### config.mk
export PLATFORM = ihp-sg13g2
export DESIGN_NAME = biset_target
export DESIGN_NICKNAME = d
export VERILOG_FILES = /design/src/rtl/biset_target_pkg.sv /design/src/rtl/biset_target_ext.sv /design/src/rtl/biset_target.sv
export SDC_FILE = /design/constraint.sdc
export NUM_CORES = 1
export LEC_CHECK = 0
export ABC_CLOCK_PERIOD_IN_PS = 1210
export BUFFER_PORTS_ARGS = -buffer_cell sg13g2_buf_2
export CORE_MARGIN = 30
export CORE_UTILIZATION = 48
export DETAILED_ROUTE_END_ITERATION = 7
export PLACE_DENSITY_LB_ADDON = 0.1
export SYNTH_ARGS = -nofsm -noshare
export SYNTH_HDL_FRONTEND = slang
export SYNTH_SLANG_ARGS = --single-unit
### constraint.sdc
create_clock -name clk -period 1.21 [get_ports clk]
set_clock_uncertainty 0.05 [all_clocks]
set_input_delay 0.242 -clock clk [delete_from_list [all_inputs] [get_ports clk]]
set_output_delay 0.242 -clock clk [all_outputs]
set_load 0.05 [all_outputs]
### src/rtl/biset_target_pkg.sv
// biset_target_pkg
// Shared BiSet link definitions: field widths, the idle control word, helpers
// that pull the write flag and address out of a control word, an address
// window test, and the responder FSM state type.
// Control word layout: {writeEnable, addr[7:0]}; reply layout: {valid, data[31:0]}.
// Optional feature macro used by the responder: BISET_TARGET_TIMEOUT_EN.
package biset_target_pkg;

  localparam int BISET_ADDRLEN  = 8;
  localparam int BISET_DATALEN  = 32;
  localparam int BISET_CTRLLEN  = BISET_ADDRLEN + 1;
  localparam int BISET_REPLYLEN = BISET_DATALEN + 1;

  // An all-zero control word means "no request this cycle".
  localparam logic [BISET_CTRLLEN-1:0] BISET_IDLE = '0;

  typedef enum logic {IDLE, EXT_WAIT} biSetTargetState;

  function automatic logic BiSetCtrlWe(input logic [BISET_CTRLLEN-1:0] ctrl);
    return ctrl[BISET_CTRLLEN-1];
  endfunction

  function automatic logic [BISET_ADDRLEN-1:0] BiSetCtrlAddr(input logic [BISET_CTRLLEN-1:0] ctrl);
    return ctrl[BISET_ADDRLEN-1:0];
  endfunction

  // Window end is formed at 9 bits so a window ending exactly at 256 does
  // not wrap around to zero and reject every address.
  function automatic logic BiSetAddrInRange(input logic [BISET_ADDRLEN-1:0] addr,
                                            input logic [BISET_ADDRLEN-1:0] base,
                                            input logic [BISET_ADDRLEN:0]   size);
    logic [BISET_ADDRLEN:0] addrWide;
    logic [BISET_ADDRLEN:0] baseWide;
    addrWide = {1'b0, addr};
    baseWide = {1'b0, base};
    return (addrWide >= baseWide) && (addrWide < (baseWide + size));
  endfunction

endpackage

### src/rtl/biset_target_ext.sv
// biset_target_ext
// External window handler for the BiSet responder. Latches an accepted
// external request, holds req/we/addr/wdata until ack is seen, then returns a
// single-cycle reply (read data, or zero for writes).
// Ports:
//   clk, reset        clock and synchronous active-high reset
//   start_i           accepted external request this cycle (only honoured in IDLE)
//   startWe_i         request is a write
//   startAddr_i       address offset within the external window
//   startWdata_i      write data
//   busy_o            handler is waiting for ack
//   ext_req_o/ext_we_o/ext_addr_o/ext_wdata_o   external handshake outputs
//   ext_ack_i/ext_rdata_i                       external completion and read data
//   replyValid_o/replyData_o                    registered reply
// With BISET_TARGET_TIMEOUT_EN defined an 8-bit wait counter abandons the
// access after TIMEOUT cycles and replies with TIMEOUT_DATA.
module biset_target_ext
  import biset_target_pkg::*;
#(
  parameter int          TIMEOUT      = 255,
  parameter logic [31:0] TIMEOUT_DATA = 32'hDEADBEEF
) (
  input  logic                     clk,
  input  logic                     reset,
  input  logic                     start_i,
  input  logic                     startWe_i,
  input  logic [BISET_ADDRLEN-1:0] startAddr_i,
  input  logic [31:0]              startWdata_i,
  output logic                     busy_o,
  output logic                     ext_req_o,
  output logic                     ext_we_o,
  output logic [BISET_ADDRLEN-1:0] ext_addr_o,
  output logic [31:0]              ext_wdata_o,
  input  logic                     ext_ack_i,
  input  logic [31:0]              ext_rdata_i,
  output logic                     replyValid_o,
  output logic [31:0]              replyData_o
);

  biSetTargetState          state_q, state_d;
  logic                     we_q, we_d;
  logic [BISET_ADDRLEN-1:0] addr_q, addr_d;
  logic [31:0]              wdata_q, wdata_d;
  logic                     replyValid_q, replyValid_d;
  logic [31:0]              replyData_q, replyData_d;

`ifdef BISET_TARGET_TIMEOUT_EN
  logic [7:0] cnt_q, cnt_d;

  // Wait counter: counts completed EXT_WAIT cycles since the request was latched.
  always_ff @(posedge clk) begin
    if (reset) cnt_q <= '0;
    else       cnt_q <= cnt_d;
  end
`else
  logic unusedTimeoutCfg;
  assign unusedTimeoutCfg = ^{TIMEOUT_DATA, 32'(TIMEOUT)};
`endif

  // State and handshake registers; everything the handler drives out is
  // registered so the external port sees clean, glitch-free signals.
  always_ff @(posedge clk) begin
    if (reset) begin
      state_q      <= IDLE;
      we_q         <= 1'b0;
      addr_q       <= '0;
      wdata_q      <= '0;
      replyValid_q <= 1'b0;
      replyData_q  <= '0;
    end else begin
      state_q      <= state_d;
      we_q         <= we_d;
      addr_q       <= addr_d;
      wdata_q      <= wdata_d;
      replyValid_q <= replyValid_d;
      replyData_q  <= replyData_d;
    end
  end

  // Next-state logic. Ack is checked before the timeout so a completion that
  // lands on the timeout cycle still returns real data. Leaving EXT_WAIT
  // clears the latched request so the port returns to all-zero.
  always_comb begin
    state_d      = state_q;
    we_d         = we_q;
    addr_d       = addr_q;
    wdata_d      = wdata_q;
    replyValid_d = 1'b0;
    replyData_d  = '0;
`ifdef BISET_TARGET_TIMEOUT_EN
    cnt_d        = cnt_q;
`endif
    case (state_q)
      IDLE: begin
        if (start_i) begin
          state_d = EXT_WAIT;
          we_d    = startWe_i;
          addr_d  = startAddr_i;
          wdata_d = startWdata_i;
`ifdef BISET_TARGET_TIMEOUT_EN
          cnt_d   = '0;
`endif
        end
      end
      EXT_WAIT: begin
        if (ext_ack_i) begin
          state_d      = IDLE;
          replyValid_d = 1'b1;
          replyData_d  = we_q ? 32'h0 : ext_rdata_i;
          we_d         = 1'b0;
          addr_d       = '0;
          wdata_d      = '0;
`ifdef BISET_TARGET_TIMEOUT_EN
        end else if (cnt_q == 8'(TIMEOUT - 1)) begin
          state_d      = IDLE;
          replyValid_d = 1'b1;
          replyData_d  = TIMEOUT_DATA;
          we_d         = 1'b0;
          addr_d       = '0;
          wdata_d      = '0;
        end else begin
          cnt_d = cnt_q + 8'd1;
`endif
        end
      end
      default: state_d = IDLE;
    endcase
  end

  assign busy_o       = (state_q == EXT_WAIT);
  assign ext_req_o    = (state_q == EXT_WAIT);
  assign ext_we_o     = we_q;
  assign ext_addr_o   = addr_q;
  assign ext_wdata_o  = wdata_q;
  assign replyValid_o = replyValid_q;
  assign replyData_o  = replyData_q;

endmodule

### src/rtl/biset_target.sv
// biset_target
// BiSet responder endpoint. Serves NUM_REGS local 32-bit registers with a
// fixed one-cycle reply and forwards one address window to an external
// req/ack port through biset_target_ext.
// Ports:
//   clk, reset             clock and synchronous active-high reset
//   ctrl_in/data_in        request {writeEnable, addr} and write data
//   reply_out              {valid, data}, zero when no reply
//   reg_q/reg_wstb         register contents and per-register bus write strobe
//   hw_we/hw_wdata         hardware-side register load
//   ext_*                  external window handshake
//   overrun                sticky flag: request arrived while external access pending
// Optional feature macro: BISET_TARGET_TIMEOUT_EN (external wait timeout).
module biset_target
  import biset_target_pkg::*;
#(
  parameter logic [7:0]          BASE_ADDR    = 8'h01,
  parameter int                  NUM_REGS     = 4,
  parameter logic [NUM_REGS-1:0] RO_MASK      = '0,
  parameter logic [7:0]          EXT_BASE     = 8'h80,
  parameter logic [7:0]          EXT_SIZE     = 8'h40,
  parameter int                  TIMEOUT      = 255,
  parameter logic [31:0]         TIMEOUT_DATA = 32'hDEADBEEF
) (
  input  logic                      clk,
  input  logic                      reset,
  input  logic [BISET_CTRLLEN-1:0]  ctrl_in,
  input  logic [BISET_DATALEN-1:0]  data_in,
  output logic [BISET_REPLYLEN-1:0] reply_out,
  output logic [NUM_REGS*32-1:0]    reg_q,
  output logic [NUM_REGS-1:0]       reg_wstb,
  input  logic [NUM_REGS-1:0]       hw_we,
  input  logic [NUM_REGS*32-1:0]    hw_wdata,
  output logic                      ext_req,
  output logic                      ext_we,
  output logic [BISET_ADDRLEN-1:0]  ext_addr,
  output logic [31:0]               ext_wdata,
  input  logic                      ext_ack,
  input  logic [31:0]               ext_rdata,
  output logic                      overrun
);

  logic [NUM_REGS-1:0][31:0] regFile_q, regFile_d;
  logic [NUM_REGS-1:0]       wstb_q, wstb_d;
  logic                      localValid_q, localValid_d;
  logic [31:0]               localData_q, localData_d;
  logic                      overrun_q, overrun_d;

  logic                      reqValid;
  logic                      reqWe;
  logic [BISET_ADDRLEN-1:0]  reqAddr;
  logic                      busy;
  logic                      accept;
  logic                      extHit;
  logic                      extReplyValid;
  logic [31:0]               extReplyData;

  assign reqValid = (ctrl_in != BISET_IDLE);
  assign reqWe    = BiSetCtrlWe(ctrl_in);
  assign reqAddr  = BiSetCtrlAddr(ctrl_in);
  assign accept   = reqValid && !busy;
  assign extHit   = BiSetAddrInRange(reqAddr, EXT_BASE, {1'b0, EXT_SIZE});

  // Local register decode. Hardware loads are applied first so a bus write in
  // the same cycle overrides them. A write to a read-only register replies
  // with whatever the register will hold next cycle, which is its current
  // value unless the hardware side is loading it at the same time.
  always_comb begin
    regFile_d    = regFile_q;
    wstb_d       = '0;
    localValid_d = 1'b0;
    localData_d  = '0;
    overrun_d    = overrun_q | (reqValid && busy);
    for (int i = 0; i < NUM_REGS; i++) begin
      if (hw_we[i]) regFile_d[i] = hw_wdata[i*32 +: 32];
    end
    for (int i = 0; i < NUM_REGS; i++) begin
      if (accept && (reqAddr == 8'(BASE_ADDR + i))) begin
        localValid_d = 1'b1;
        if (!reqWe) begin
          localData_d = regFile_q[i];
        end else if (RO_MASK[i]) begin
          localData_d = regFile_d[i];
        end else begin
          regFile_d[i] = data_in;
          wstb_d[i]    = 1'b1;
          localData_d  = data_in;
        end
      end
    end
  end

  // Local register bank, strobes, local reply and the sticky overrun flag.
  always_ff @(posedge clk) begin
    if (reset) begin
      regFile_q    <= '0;
      wstb_q       <= '0;
      localValid_q <= 1'b0;
      localData_q  <= '0;
      overrun_q    <= 1'b0;
    end else begin
      regFile_q    <= regFile_d;
      wstb_q       <= wstb_d;
      localValid_q <= localValid_d;
      localData_q  <= localData_d;
      overrun_q    <= overrun_d;
    end
  end

  biset_target_ext #(
    .TIMEOUT      (TIMEOUT),
    .TIMEOUT_DATA (TIMEOUT_DATA)
  ) u_ext (
    .clk          (clk),
    .reset        (reset),
    .start_i      (accept && extHit),
    .startWe_i    (reqWe),
    .startAddr_i  (8'(reqAddr - EXT_BASE)),
    .startWdata_i (data_in),
    .busy_o       (busy),
    .ext_req_o    (ext_req),
    .ext_we_o     (ext_we),
    .ext_addr_o   (ext_addr),
    .ext_wdata_o  (ext_wdata),
    .ext_ack_i    (ext_ack),
    .ext_rdata_i  (ext_rdata),
    .replyValid_o (extReplyValid),
    .replyData_o  (extReplyData)
  );

  // Local and external replies can never land in the same cycle because
  // local requests are refused while the external access is pending, so the
  // two sources are simply merged.
  assign reply_out = localValid_q  ? {1'b1, localData_q}  :
                     extReplyValid ? {1'b1, extReplyData} : '0;
  assign reg_q     = regFile_q;
  assign reg_wstb  = wstb_q;
  assign overrun   = overrun_q;

endmodule
; Yosys cells after proc, flatten, opt, wreduce, memory -nomap -nowiden
; Index checks and enable logic that the tools add are counted.
[totals]
reg_bits = 241
[classes]
addsub = 1
order_cmp = 2
eq_ne = 6
muxes = 40
bitwise = 7
reduce_logical = 17
[op_table]
columns = cell, n
row1 = 32-bit 2-to-1 mux, 22
row2 = 33-bit 2-to-1 mux, 2
row3 = 32-bit case mux with 2 select lines, 1
row4 = "8-bit by 2-bit equality test with 1-bit output, second input constant", 2
row5 = 8-bit 2-to-1 mux, 2
row6 = 8-bit case mux with 2 select lines, 1
row7 = 1-bit 2-to-1 mux, 10
row8 = 2-bit OR reduction, 5
row9 = 9-bit nonzero test, 1
row10 = "8-bit by 1-bit equality test with 1-bit output, second input constant", 1
row11 = "8-bit by 3-bit equality test with 1-bit output, second input constant", 1
row12 = "8-bit greater-or-equal comparator, second input constant", 1
row13 = 1-bit logical AND, 8
row14 = "8-bit < comparator, second input constant", 1
row15 = "8-bit subtractor, second input constant", 1
row16 = 1-bit inverter, 6
row17 = 1-bit case mux with 2 select lines, 2
row18 = 4-bit OR reduction, 1
row19 = "2-bit by 1-bit inequality test with 1-bit output, second input constant", 1
row20 = "2-bit inequality test, second input constant", 1
row21 = 2-bit AND reduction, 1
row22 = 1-bit logical NOT, 1
row23 = 1-bit OR, 1

; Depth between registers and ports, before layout
; Gate-level depths: netlist of the first run.
[depth]
depth_word = 7
depth_mapped = 10
ltp_nobuf = 5

; By module
; From an unflattened synthesis of the first run, not the netlist that was laid out.
[hier_totals]
cells_unflattened = 1409
hier_area_um2 = 24023.2
[by_module_without_submodules]
columns = mod, instances, cells_per_inst, area_per_inst_um2, seq_area_each_um2
row1 = biset_target, 1, 1152, 18719.7, 8132.1
row2 = biset_target_ext, 1, 257, 5303.5, 3674.2

; Worst setup path before layout of the first run
; No wires, ideal clock.
[synth_timing]
path_kind = reg-to-reg
start = register u_ext.state_q, in the netlist u_ext.busy_o
end = register regFile_q (netlist bit reg_q[10])
arrival_ns = 1.121
path_slack_ns = -0.090
stages_incl_launch_ff = 10
period_less_slack_ns = 1.300
path_cell_list = dfrbpq_1 > buf_8 > nor2b_1 > and2_1 > buf_4 > nor2b_1 > buf_4 > buf_8 > nor2_1 > nor3_1
[synth_via]
elab_chain_len = 4
[synth_lines]
columns = element, line_no
row1 = "start, declared", biset_target_ext.sv:40  ; biSetTargetState state_q, state_d;
row2 = "start signal, assigned", biset_target_ext.sv:71  ; state_q <= state_d;
row3 = 1-bit logical NOT, biset_target.sv:61  ; assign accept = reqValid && !busy;
row4 = 1-bit logical AND, biset_target.sv:61
row5 = 1-bit logical AND, biset_target.sv:78  ; if (accept && (reqAddr == 8'(BASE_ADDR + i))) begin
row6 = 32-bit 2-to-1 mux, biset_target.sv:78
row7 = "end signal, assigned", biset_target.sv:102  ; regFile_q <= regFile_d;
row8 = "end, declared", biset_target.sv:43  ; logic [NUM_REGS-1:0][31:0] regFile_q, regFile_d;
; No other way between the ends.
; A chain may end at the register's enable or synchronous reset.

; Worst setup path after layout of the first run
[layout_timing]
start = register u_ext.replyValid_q, in the netlist u_ext.replyValid_o
end = output reply_out[20]
[layout_via]
elab_chain_len = 2
[layout_lines]
columns = element, line_no
row1 = "start, declared", biset_target_ext.sv:44  ; logic replyValid_q, replyValid_d;
row2 = "start signal, assigned", biset_target_ext.sv:75  ; replyValid_q <= replyValid_d;
row3 = 33-bit 2-to-1 mux, biset_target.sv:135  ; extReplyValid ? {1'b1, extReplyData} : '0;
row4 = 33-bit 2-to-1 mux, biset_target.sv:134  ; assign reply_out = localValid_q ? {1'b1, localData_q} :
row5 = "end, declared", biset_target.sv:29  ; output logic [BISET_REPLYLEN-1:0] reply_out,
; No other way between the ends.

==> results.toml, run 1 <==
[run_status]
outcome = "complete, but fails checks"
violations = "setup timing"

[setup_path]
reg2reg_to = "reg_q[47]$_SDFF_PP0_"
worst_ep_arrival_time_ns = 1.06
cp.required_ns = 0.92
crit_start = "u_ext.replyValid_o$_SDFF_PP0_"
rr_worst_depth = 8
r2r_start = "u_ext.busy_o$_SDFF_PP0_"
cp_max_fo = 7
r2r_setup_slack_ns = 0.05
critPathCaptureType = "primary output"
worstSetupStartpointType = "flip-flop"
criticalPathCategory = "reg -> out"
critPathCapture = "reply_out[20]"

[global_route]
grt_usage_pct = 12.2
grt_pass1_wl_mm = 102
grt_overflow = 0
grt_pass1_vias = 11900
antenna_found_initial = 0
grt_max_degree = 9

[timing]
setup_viol = 33
maxSlewViolCount = 0
hold_viol = 0
rsz0062_at_grt = "yes"
tightest_slew_ns = 0.253
fmax_mhz = 740
timing.hold.ws_ns = 0.0480
slew_headroom_pct = 89.9
fin_crit_sh_pct = 112
finalCriticalPeriod_ns = 1.35
fin_ws_ns = -0.141
drv_fanout = 0

[detailed_routing]
vias = 11700
routedWlPerCell_um = 35.8
drt-vias-per-instance = 5.62
ant_nets = 0
wl_mm = 74.3
dr.pass1.iters = 5
drt_iter0_markers = 703
routed-wl-metal3_mm = 34.2
drc = 0
metal2_length_mm = 36.7
wl_metal4_mm = 3.31

[power_and_ir_drop]
combPwrFrac_pct = 10.8
powerDensity_nw_per_um2 = 636
irDropWorstVdd_uv = 8200
power_frac_clock_pct = 33.7
power.leakage_nw = 1100
p_int_mw = 16.5
seqPwrFrac_pct = 55.5
switchingPower_mw = 3.91
finalPower_mw = 20.5
swShare_pct = 19.1

[floorplanning]
n_tap_cell = 0
die_w_um = 276
ios = 416
dieArea_um2 = 76000
fp.dieH_um = 276
initial_core_util_pct = 49.0
placementRows = 56
fp.coreArea_um2 = 45500

[clock_tree]
htreeDepth = 3
clkLatencyLatePin_ns = 0.29
postCtsHoldBufs = 0
cts_buffer_depth = 3
cts_inserted_buffers = 40
cts_root_buf = "buf_8"
cts_tree = "done"
clkSinkCount = 241
path_clk_slew_ns = 0.02

[logic_synthesis]
yosysUniqueCellTypes = 26
yosysSeqAreaShare_pct = 52.9
synth-seq-cells = 241
synth-warning-count = 1
syn_inst = 1293
synth.avg_cell_area_um2 = 17.3
synthesis.area_um2 = 22300

[placement]
numPortBuffers = 415
hpwl_mm = 60.9
place_congestion = 0.606
dp_cells = 2013

[run]
maxCapViolations = 0

[layout]
nNetsFinal = 2283
fin_cells = 2076
layout_common_cells = "buf_2, nor2_1, tiehi, dfrbpq_1, mux2_1"
drive_gt1_share_pct = 31.3
nFillCells = 2153
area_growth_pct = 44.2
final_common_cell = "buf_2"
n_antenna_cell = 0

[worst_hold_path]
min-delay-path-class = "in -> reg"
hp-start = "ext_rdata[10]"
[power groups by stage]
stage	registers (mW)	logic (mW)	clock network (mW)
global placement	11.4	2.11	0
global route	11.4	2.36	7.20
finish	11.3	2.22	6.90
detailed placement	11.4	2.13	0
CTS	11.3	2.15	6.93
floorplan	11.8	0.807	0
[metal layers]
metal / track usage, % / vias up / part of all wire [%]
Metal5: 0 / - / 0.030
Metal4: 0.684 / 3 / 4.5
Metal3: 20.4 / 350 / 46
Metal2: 28.7 / 5399 / 49
Metal1: - / 5911 / -
[metrics by stage]
stage / area (um2) / util (%) / worst slack, ns / TNS, ns
global placement: 29100 / 64.0 / -0.342 / -39.92
CTS: 31500 / 69.1 / -0.177 / -4.20
finish: 32200 / 70.7 / -0.141 / -3.44
global route: 32200 / 70.7 / -0.232 / -6.39
detailed placement: 29100 / 64.0 / -0.364 / -43.62
floorplan: 24100 / - / -0.0282 / -0.996
[worst min path at each step]
| stage | end | slack (ns) | depth (start not counted) |
|---|---|---|---|
| after global routing | u_ext.replyData_o[23]$_SDFF_PP0_ | 0.004 | 2 |
| after CTS | u_ext.replyData_o[10]$_SDFF_PP0_ | 0.02 | 2 |
| final | u_ext.replyData_o[10]$_SDFF_PP0_ | 0.05 | 2 |
| after detailed placement | u_ext.ext_addr_o[7]$_SDFFE_PP0P_ | 0.22 | 1 |
| after floorplan | u_ext.replyData_o[0]$_SDFF_PP0_ | 0.28 | 1 |
| after global placement | u_ext.ext_addr_o[6]$_SDFFE_PP0P_ | 0.21 | 1 |
[repair_timing]
item | 4_1_cts | 5_1_grt
setup buffers | 8 | 16
pin swaps | 29 | 19
gates resized for setup | 80 | 102
setup endpoints to repair | 64 | 151
[cell usage after synthesis]
cell type  instances  area share [%]
mux2_1           136              11
nor2_1           314              10
nor4_2             2            0.20
nand2_1           20            0.65
a21oi_1           19            0.77
nand2b_1           6            0.24
a22oi_1          126             6.1
or4_1              1           0.065
a21o_1            16            0.91
o21ai_1           18            0.73
nor2b_1           10            0.41
or3_1              2            0.11
buf_4              8            0.52
buf_8             18             1.9
xnor2_1            1           0.065
nand4_1            2           0.098
dfrbpq_1         241              53
or2_1              3            0.12
buf_1             96             3.1
buf_2             28             1.1
nand3_1            1           0.041
and2_1            39             1.6
nor3_1           132             5.4
inv_1             45             1.1
a221oi_1           8            0.52
tiehi              1           0.033
[worst max-delay path, stage by stage (launching register included)]
cell and delay [ns]:
dfrbpq_2 0.18, nor2b_2 0.15, buf_8 0.12, buf_16 0.07
a22oi_1 0.05, inv_1 0.08, buf_8 0.11
[kinds of logic (layout without fill, tap and decap cells)]
group | after synthesis | in the layout | synth area share, %
buffers and inverters | 195 | 738 | 7.78
XOR/XNOR | 1 | 1 | 0.0650
flip-flops | 241 | 241 | 52.9
AO/OA/AOI/OAI | 187 | 187 | 9.06
multiplexers | 136 | 136 | 11.1
AND/OR/NAND/NOR | 532 | 532 | 19.1
other | 1 | 241 | 0.0325
[state kept, by name, summed over array words and instances (netlist names)]
register,cells
localData_q,32
localValid_q,1
overrun,1
reg_q,128
reg_wstb,4
u_ext.busy_o,1
u_ext.ext_addr_o,8
u_ext.ext_wdata_o,32
u_ext.ext_we_o,1
u_ext.replyData_o,32
u_ext.replyValid_o,1
[layout make-up]
class / instances / area (um2) / share of cell area, %
repair buffers: 650 / 7670 / 23.9
inverters: 45 / 250 / 0.778
multi-input cells: 856 / 8980 / 27.9
tie cells: 241 / 1750 / 5.44
clock inverters: 1 / 5.44 / 0.0169
flip-flops and latches: 241 / 11800 / 36.7
clock buffers: 42 / 1710 / 5.31
Note: power is estimated with default switching activity, not from simulation.
==> run 2, diff against run 1 <==
--- a/config.mk
+++ b/config.mk
@@ -11,6 +11,7 @@
 export CORE_UTILIZATION = 48
 export DETAILED_ROUTE_END_ITERATION = 7
 export PLACE_DENSITY_LB_ADDON = 0.1
+export SETUP_SLACK_MARGIN = 0.1
 export SYNTH_ARGS = -nofsm -noshare
 export SYNTH_HDL_FRONTEND = slang
 export SYNTH_SLANG_ARGS = --single-unit
==> run 2 against run 1 <==
Effect of this change:
- the flow still finishes with violations (setup timing)
- first-iteration DRC count grew 18%
- sequential share of layout area shrank 3.1 points
- sequential power is essentially flat
- count of clock-buffer cells in the layout is the same
- register-to-register slack is essentially flat
- clock power grew 0.7%
- utilization grew 6.5 points
- setup slack gained 0.028 ns
- highest routed layer is now Metal4
- combinational power grew 13%
==> results.toml, run 2 (synthesis gave the netlist of run 1 again) <==
[setup_path]
reg2reg_to = "reg_q[125]$_SDFF_PP0_"
critPathCapture = "reply_out[30]"
max_stage_delay_ns = 0.19
crit_start = "localValid_q$_SDFF_PP0_"
cp_max_fo = 8
path_cells = "buf_8 > buf_2 > buf_16 > a22oi_1 > inv_2 > buf_8"
rr_worst_depth = 8
critPathCaptureType = "primary output"
path_common_cell = "buf_8"
r2r_start = "u_ext.busy_o$_SDFF_PP0_"
worst_ep_arrival_time_ns = 1.03
cp.required_ns = 0.92
crit_slowest_cell = "dfrbpq_2"
criticalPathCategory = "reg -> out"
worstSetupStartpointType = "flip-flop"
r2r_setup_slack_ns = 0.04

[timing]
tightest_slew_ns = 0.286
fin_ws_ns = -0.113
rsz0062_at_grt = "yes"
fmax_mhz = 756
slew_headroom_pct = 88.6
timing.hold.ws_ns = 0.0380
setup_viol = 31
maxSlewViolCount = 0
fin_crit_sh_pct = 109
hold_viol = 0
finalCriticalPeriod_ns = 1.32
drv_fanout = 0

[detailed_routing]
drt-vias-per-instance = 5.67
ant_nets = 0
wl_mm = 76.7
routedWlPerCell_um = 36.6
vias = 11900
drc = 0
dr.pass1.iters = 4
drt_iter0_markers = 832

[placement]
numPortBuffers = 415
place_congestion = 0.601
preCtsSetupSlack_ns = -0.319
hpwl_mm = 60.9

[global_route]
grt_usage_pct = 12.4
grt_pass1_wl_mm = 103
grt_max_degree = 9
antenna_found_initial = 0
grt_overflow = 0
grt_pass1_vias = 12100

[floorplanning]
fp.coreArea_um2 = 45500
ios = 416
placementRows = 56
fp.dieH_um = 276
dieArea_um2 = 76000
n_tap_cell = 0
initial_core_util_pct = 49.0
die_w_um = 276

[clock_tree]
clkLatencyLatePin_ns = 0.30
path_clk_slew_ns = 0.03
cts_root_buf = "buf_8"
cts_tree = "done"
clkSinkCount = 241
cts_inserted_buffers = 40
htreeDepth = 3
cts_buffer_depth = 3

[layout]
largest_register_ffs = 128
n_antenna_cell = 0
nNetsFinal = 2306
area_growth_pct = 57.4
drive_gt1_share_pct = 49.6
final_common_cell = "buf_2"
layout_common_cells = "buf_2, tiehi, dfrbpq_1, nor2_2, mux2_1"

[run_status]
violations = "setup timing"
outcome = "complete, but fails checks"

[run]
maxCapViolations = 0

[power_and_ir_drop]
power.leakage_nw = 1010
powerDensity_nw_per_um2 = 592
irDropWorstVdd_uv = 11600

[worst_hold_path]
min-delay-path-class = "in -> reg"
run 2: critical path: cells and delay by family (launching register included):
| kind | cells | cell delay, ns |
|---|---|---|
| flops | 1 | 0.19 |
| buf+inv | 5 | 0.42 |
| compound gates | 1 | 0.12 |
run 2: metal layers:
layer   up-vias  global-route usage (%)  part of all wire, %  wire length (um)
Metal2     5577                    29.1                   51             39000
Metal1     5968                       -                    -                 -
Metal4        0                   0.611                  3.8              2950
Metal5        -                       0                    0                 0
Metal3      360                    20.6                   45             34800
run 2: timing repair:
item	CTS	global route
setup buffers	15	24
hold buffers	0	1
hold endpoints to repair	0	1
endpoints found under the setup margin	186	247
gates resized for setup	249	355
pin swaps	69	233
run 2: metrics by stage:
step           cells  util (%)  setup TNS, ns  total power [mW]  cell area, um2
2_1_floorplan   1533         -          -1.21              12.7           24300
3_3_place_gp    2016      63.9         -32.40              13.5           29100
3_5_place_dp    2016      63.9         -31.09              13.6           29100
4_1_cts         2074      71.7          -2.06              20.5           32600
5_1_grt         2099      77.2          -4.83              21.3           35100
6_report        2099      77.2          -2.21              20.8           35100
run 2: cell type report:
type                    count  area [um2]
repair buffers            673        8960
tie cells                 241        1750
flip-flops and latches    241       11800
multi-input cells         856       10600
fillers                  1794       10400
clock inverters             1        5.44
inverters                  45         299
clock buffers              42        1710
run 2: worst min path at each step:
| stage | startpoint | to | slack (ns) | cells after the start |
|---|---|---|---|---|
| finish | ext_rdata[6] | u_ext.replyData_o[6]$_SDFF_PP0_ | 0.04 | 2 |
| CTS | ext_rdata[6] | u_ext.replyData_o[6]$_SDFF_PP0_ | 0.02 | 2 |
| floorplan | ext_rdata[0] | u_ext.replyData_o[0]$_SDFF_PP0_ | 0.28 | 1 |
| detailed placement | u_ext.ext_addr_o[6]$_SDFFE_PP0P_ | u_ext.ext_addr_o[6]$_SDFFE_PP0P_ | 0.22 | 1 |
| global placement | u_ext.ext_addr_o[6]$_SDFFE_PP0P_ | u_ext.ext_addr_o[6]$_SDFFE_PP0P_ | 0.22 | 1 |
| global route | ext_rdata[7] | u_ext.replyData_o[7]$_SDFF_PP0_ | 0.004 | 2 |
run 2: power by group:
group | switching, mW | internal, mW
clock | 2.44 | 4.50
combinational | 1.48 | 1.03
sequential | 0.183 | 11.2
==> run 3, diff against run 2 <==
--- a/config.mk
+++ b/config.mk
@@ -8,7 +8,8 @@
 export ABC_CLOCK_PERIOD_IN_PS = 1210
 export BUFFER_PORTS_ARGS = -buffer_cell sg13g2_buf_2
 export CORE_MARGIN = 30
-export CORE_UTILIZATION = 48
+export CORE_UTILIZATION = 45
+export CTS_CLUSTER_SIZE = 5
 export DETAILED_ROUTE_END_ITERATION = 7
 export PLACE_DENSITY_LB_ADDON = 0.1
 export SETUP_SLACK_MARGIN = 0.1
==> run 3 against run 2 <==
Effect of this change:
- the run still ends with setup timing unresolved
- utilization is 2.4 points lower
- worst hold slack improved by 0.073 ns
- register-to-register slack improved by 0.05 ns
- critical path depth is the same
- critical path type unchanged
- critical endpoint is now reply_out[18]
==> results.toml, run 3 (synthesis gave the netlist of run 1 again) <==
[run_status]
outcome = "complete, but fails checks"
violations = "setup timing"

[setup_path]
criticalPathCategory = "reg -> out"
reg2reg_to = "localData_q[1]$_SDFF_PP0_"
critPathCapture = "reply_out[18]"
cp_max_fo = 8
worst_ep_arrival_time_ns = 1.05
cp_num_buf_inv = 4
crit_start = "u_ext.replyValid_o$_SDFF_PP0_"
cp.depth = 6
r2r_start = "u_ext.busy_o$_SDFF_PP0_"
critPathCaptureType = "primary output"
r2r_setup_slack_ns = 0.09
cp.required_ns = 0.92
worstSetupStartpointType = "flip-flop"
rr_worst_depth = 7
crit_slowest_cell = "dfrbpq_2"
path_common_cell = "buf_8"
max_stage_delay_ns = 0.18
cp_top_family = "buffers and inverters"
path_cells = "nor2b_2 > buf_8 > buf_2 > a22oi_1 > inv_2 > buf_8"

[detailed_routing]
routed-wl-metal3_mm = 35.9
routedWlPerCell_um = 36.4
vias = 12000
drc = 0
drt-vias-per-instance = 5.59
ant_nets = 0
metal2_length_mm = 39.7
dr.pass1.iters = 4
wl_mm = 78.5
drt_iter0_markers = 761
wl_metal4_mm = 2.84

[run]
maxCapViolations = 0

[power_and_ir_drop]
irDropWorstVdd_uv = 31600
finalPower_mw = 24.2
power.leakage_nw = 1150
powerDensity_nw_per_um2 = 664

[timing]
finalCriticalPeriod_ns = 1.34
fin_ws_ns = -0.134
slew_headroom_pct = 88.5
setup_viol = 34
tightest_slew_ns = 0.288
maxSlewViolCount = 0
drv_fanout = 0
fmax_mhz = 744
rsz0062_at_grt = "yes"
hold_viol = 0
fin_crit_sh_pct = 111

[layout]
nFillCells = 2014
utilization_pct = 74.8
drive_gt1_share_pct = 47.6
area_growth_pct = 63.2
fin_cells = 2155
regArea_um2 = 11800
nNetsFinal = 2351
layout_common_cells = "buf_2, tiehi, dfrbpq_1, nor2_2, mux2_1"
multi_input_area_um2 = 10400
largest_register_ffs = 128
n_antenna_cell = 0
final_common_cell = "buf_2"

[global_route]
grt_pass1_vias = 12600
antenna_found_initial = 0
grt_overflow = 0
grt_max_degree = 9
grt_pass1_wl_mm = 107
grt_usage_pct = 12.2

[floorplanning]
ios = 416
initial_core_util_pct = 45.8
dieArea_um2 = 79900
fp.coreArea_um2 = 48700
fp.dieH_um = 283
n_tap_cell = 0
die_w_um = 283
placementRows = 58

[placement]
numPortBuffers = 415
hpwl_mm = 61.9
dp_cells = 2012
place_congestion = 0.592

[clock_tree]
cts_buffer_depth = 3
clkSinkCount = 241
path_clk_slew_ns = 0.02
cts_root_buf = "buf_8"
clkLatencyLatePin_ns = 0.33
cts_inserted_buffers = 58
cts_tree = "done"
htreeDepth = 3

[worst_hold_path]
min-delay-path-class = "in -> reg"
[run 3: power breakdown]
part / total, mW / internal (mW) / switching, mW
logic: 2.54 / 1.05 / 1.49
clock network: 10.3 / 7.31 / 2.99
registers: 11.3 / 11.2 / 0.172
[run 3: cell type report]
cell class                      instances  area share, %
Clock buffer                           71           7.72
Clock inverter                          1         0.0149
Inverter                               45          0.822
Multi-Input combinational cell        856           28.7
Sequential cell                       241           32.4
Tie cell                              241           4.80
Timing Repair Buffer                  700           25.6
[run 3: metrics by stage]
stage                     TNS, ns  instance area [um2]  hold WS [ns]  setup slack, ns
final                       -3.38                36400         0.111           -0.134
after CTS                   -4.15                34200        0.0776           -0.154
after detailed placement   -38.48                29300         0.218           -0.305
after floorplan             -1.21                24300         0.279          -0.0282
after global routing        -6.47                36400        0.0798           -0.214
after global placement     -36.15                29200         0.216           -0.282
[run 3: worst min path at each step]
stage,to,start,depth (start not counted),slack (ns)
after floorplan,u_ext.replyData_o[0]$_SDFF_PP0_,ext_rdata[0],1,0.28
after global placement,u_ext.ext_addr_o[6]$_SDFFE_PP0P_,u_ext.ext_addr_o[6]$_SDFFE_PP0P_,1,0.22
after detailed placement,u_ext.ext_addr_o[7]$_SDFFE_PP0P_,u_ext.ext_addr_o[7]$_SDFFE_PP0P_,1,0.22
after CTS,localData_q[8]$_SDFF_PP0_,data_in[8],3,0.08
after global routing,localData_q[31]$_SDFF_PP0_,data_in[31],3,0.08
final,localData_q[2]$_SDFF_PP0_,data_in[2],3,0.11
[run 3: routing by layer]
layer	track usage (%)	part of all wire, %	vias to the layer above
Metal2	28.2	51	5681
Metal1	-	-	6069
Metal4	0.622	3.6	8
Metal3	20.6	46	287
Metal5	0	0.045	-
[run 3: worst reg2reg max path, delay by kind of cell, from the launching register on]
kind | cells | stage delay (ns)
AO/OA/AOI/OAI | 3 | 0.40
buffers and inverters | 2 | 0.18
flip-flops | 1 | 0.21
AND/OR/NAND/NOR | 2 | 0.18
[run 3: what timing repair did]
action                                  4_1_cts  5_1_grt
gates cloned                                  0        0
endpoints found under the setup margin      139      210
resized for setup                           223      305
setup buffers                                10       29
hold buffers                                 32        0
hold endpoints to repair                     32        0
pin swaps                                    72      174
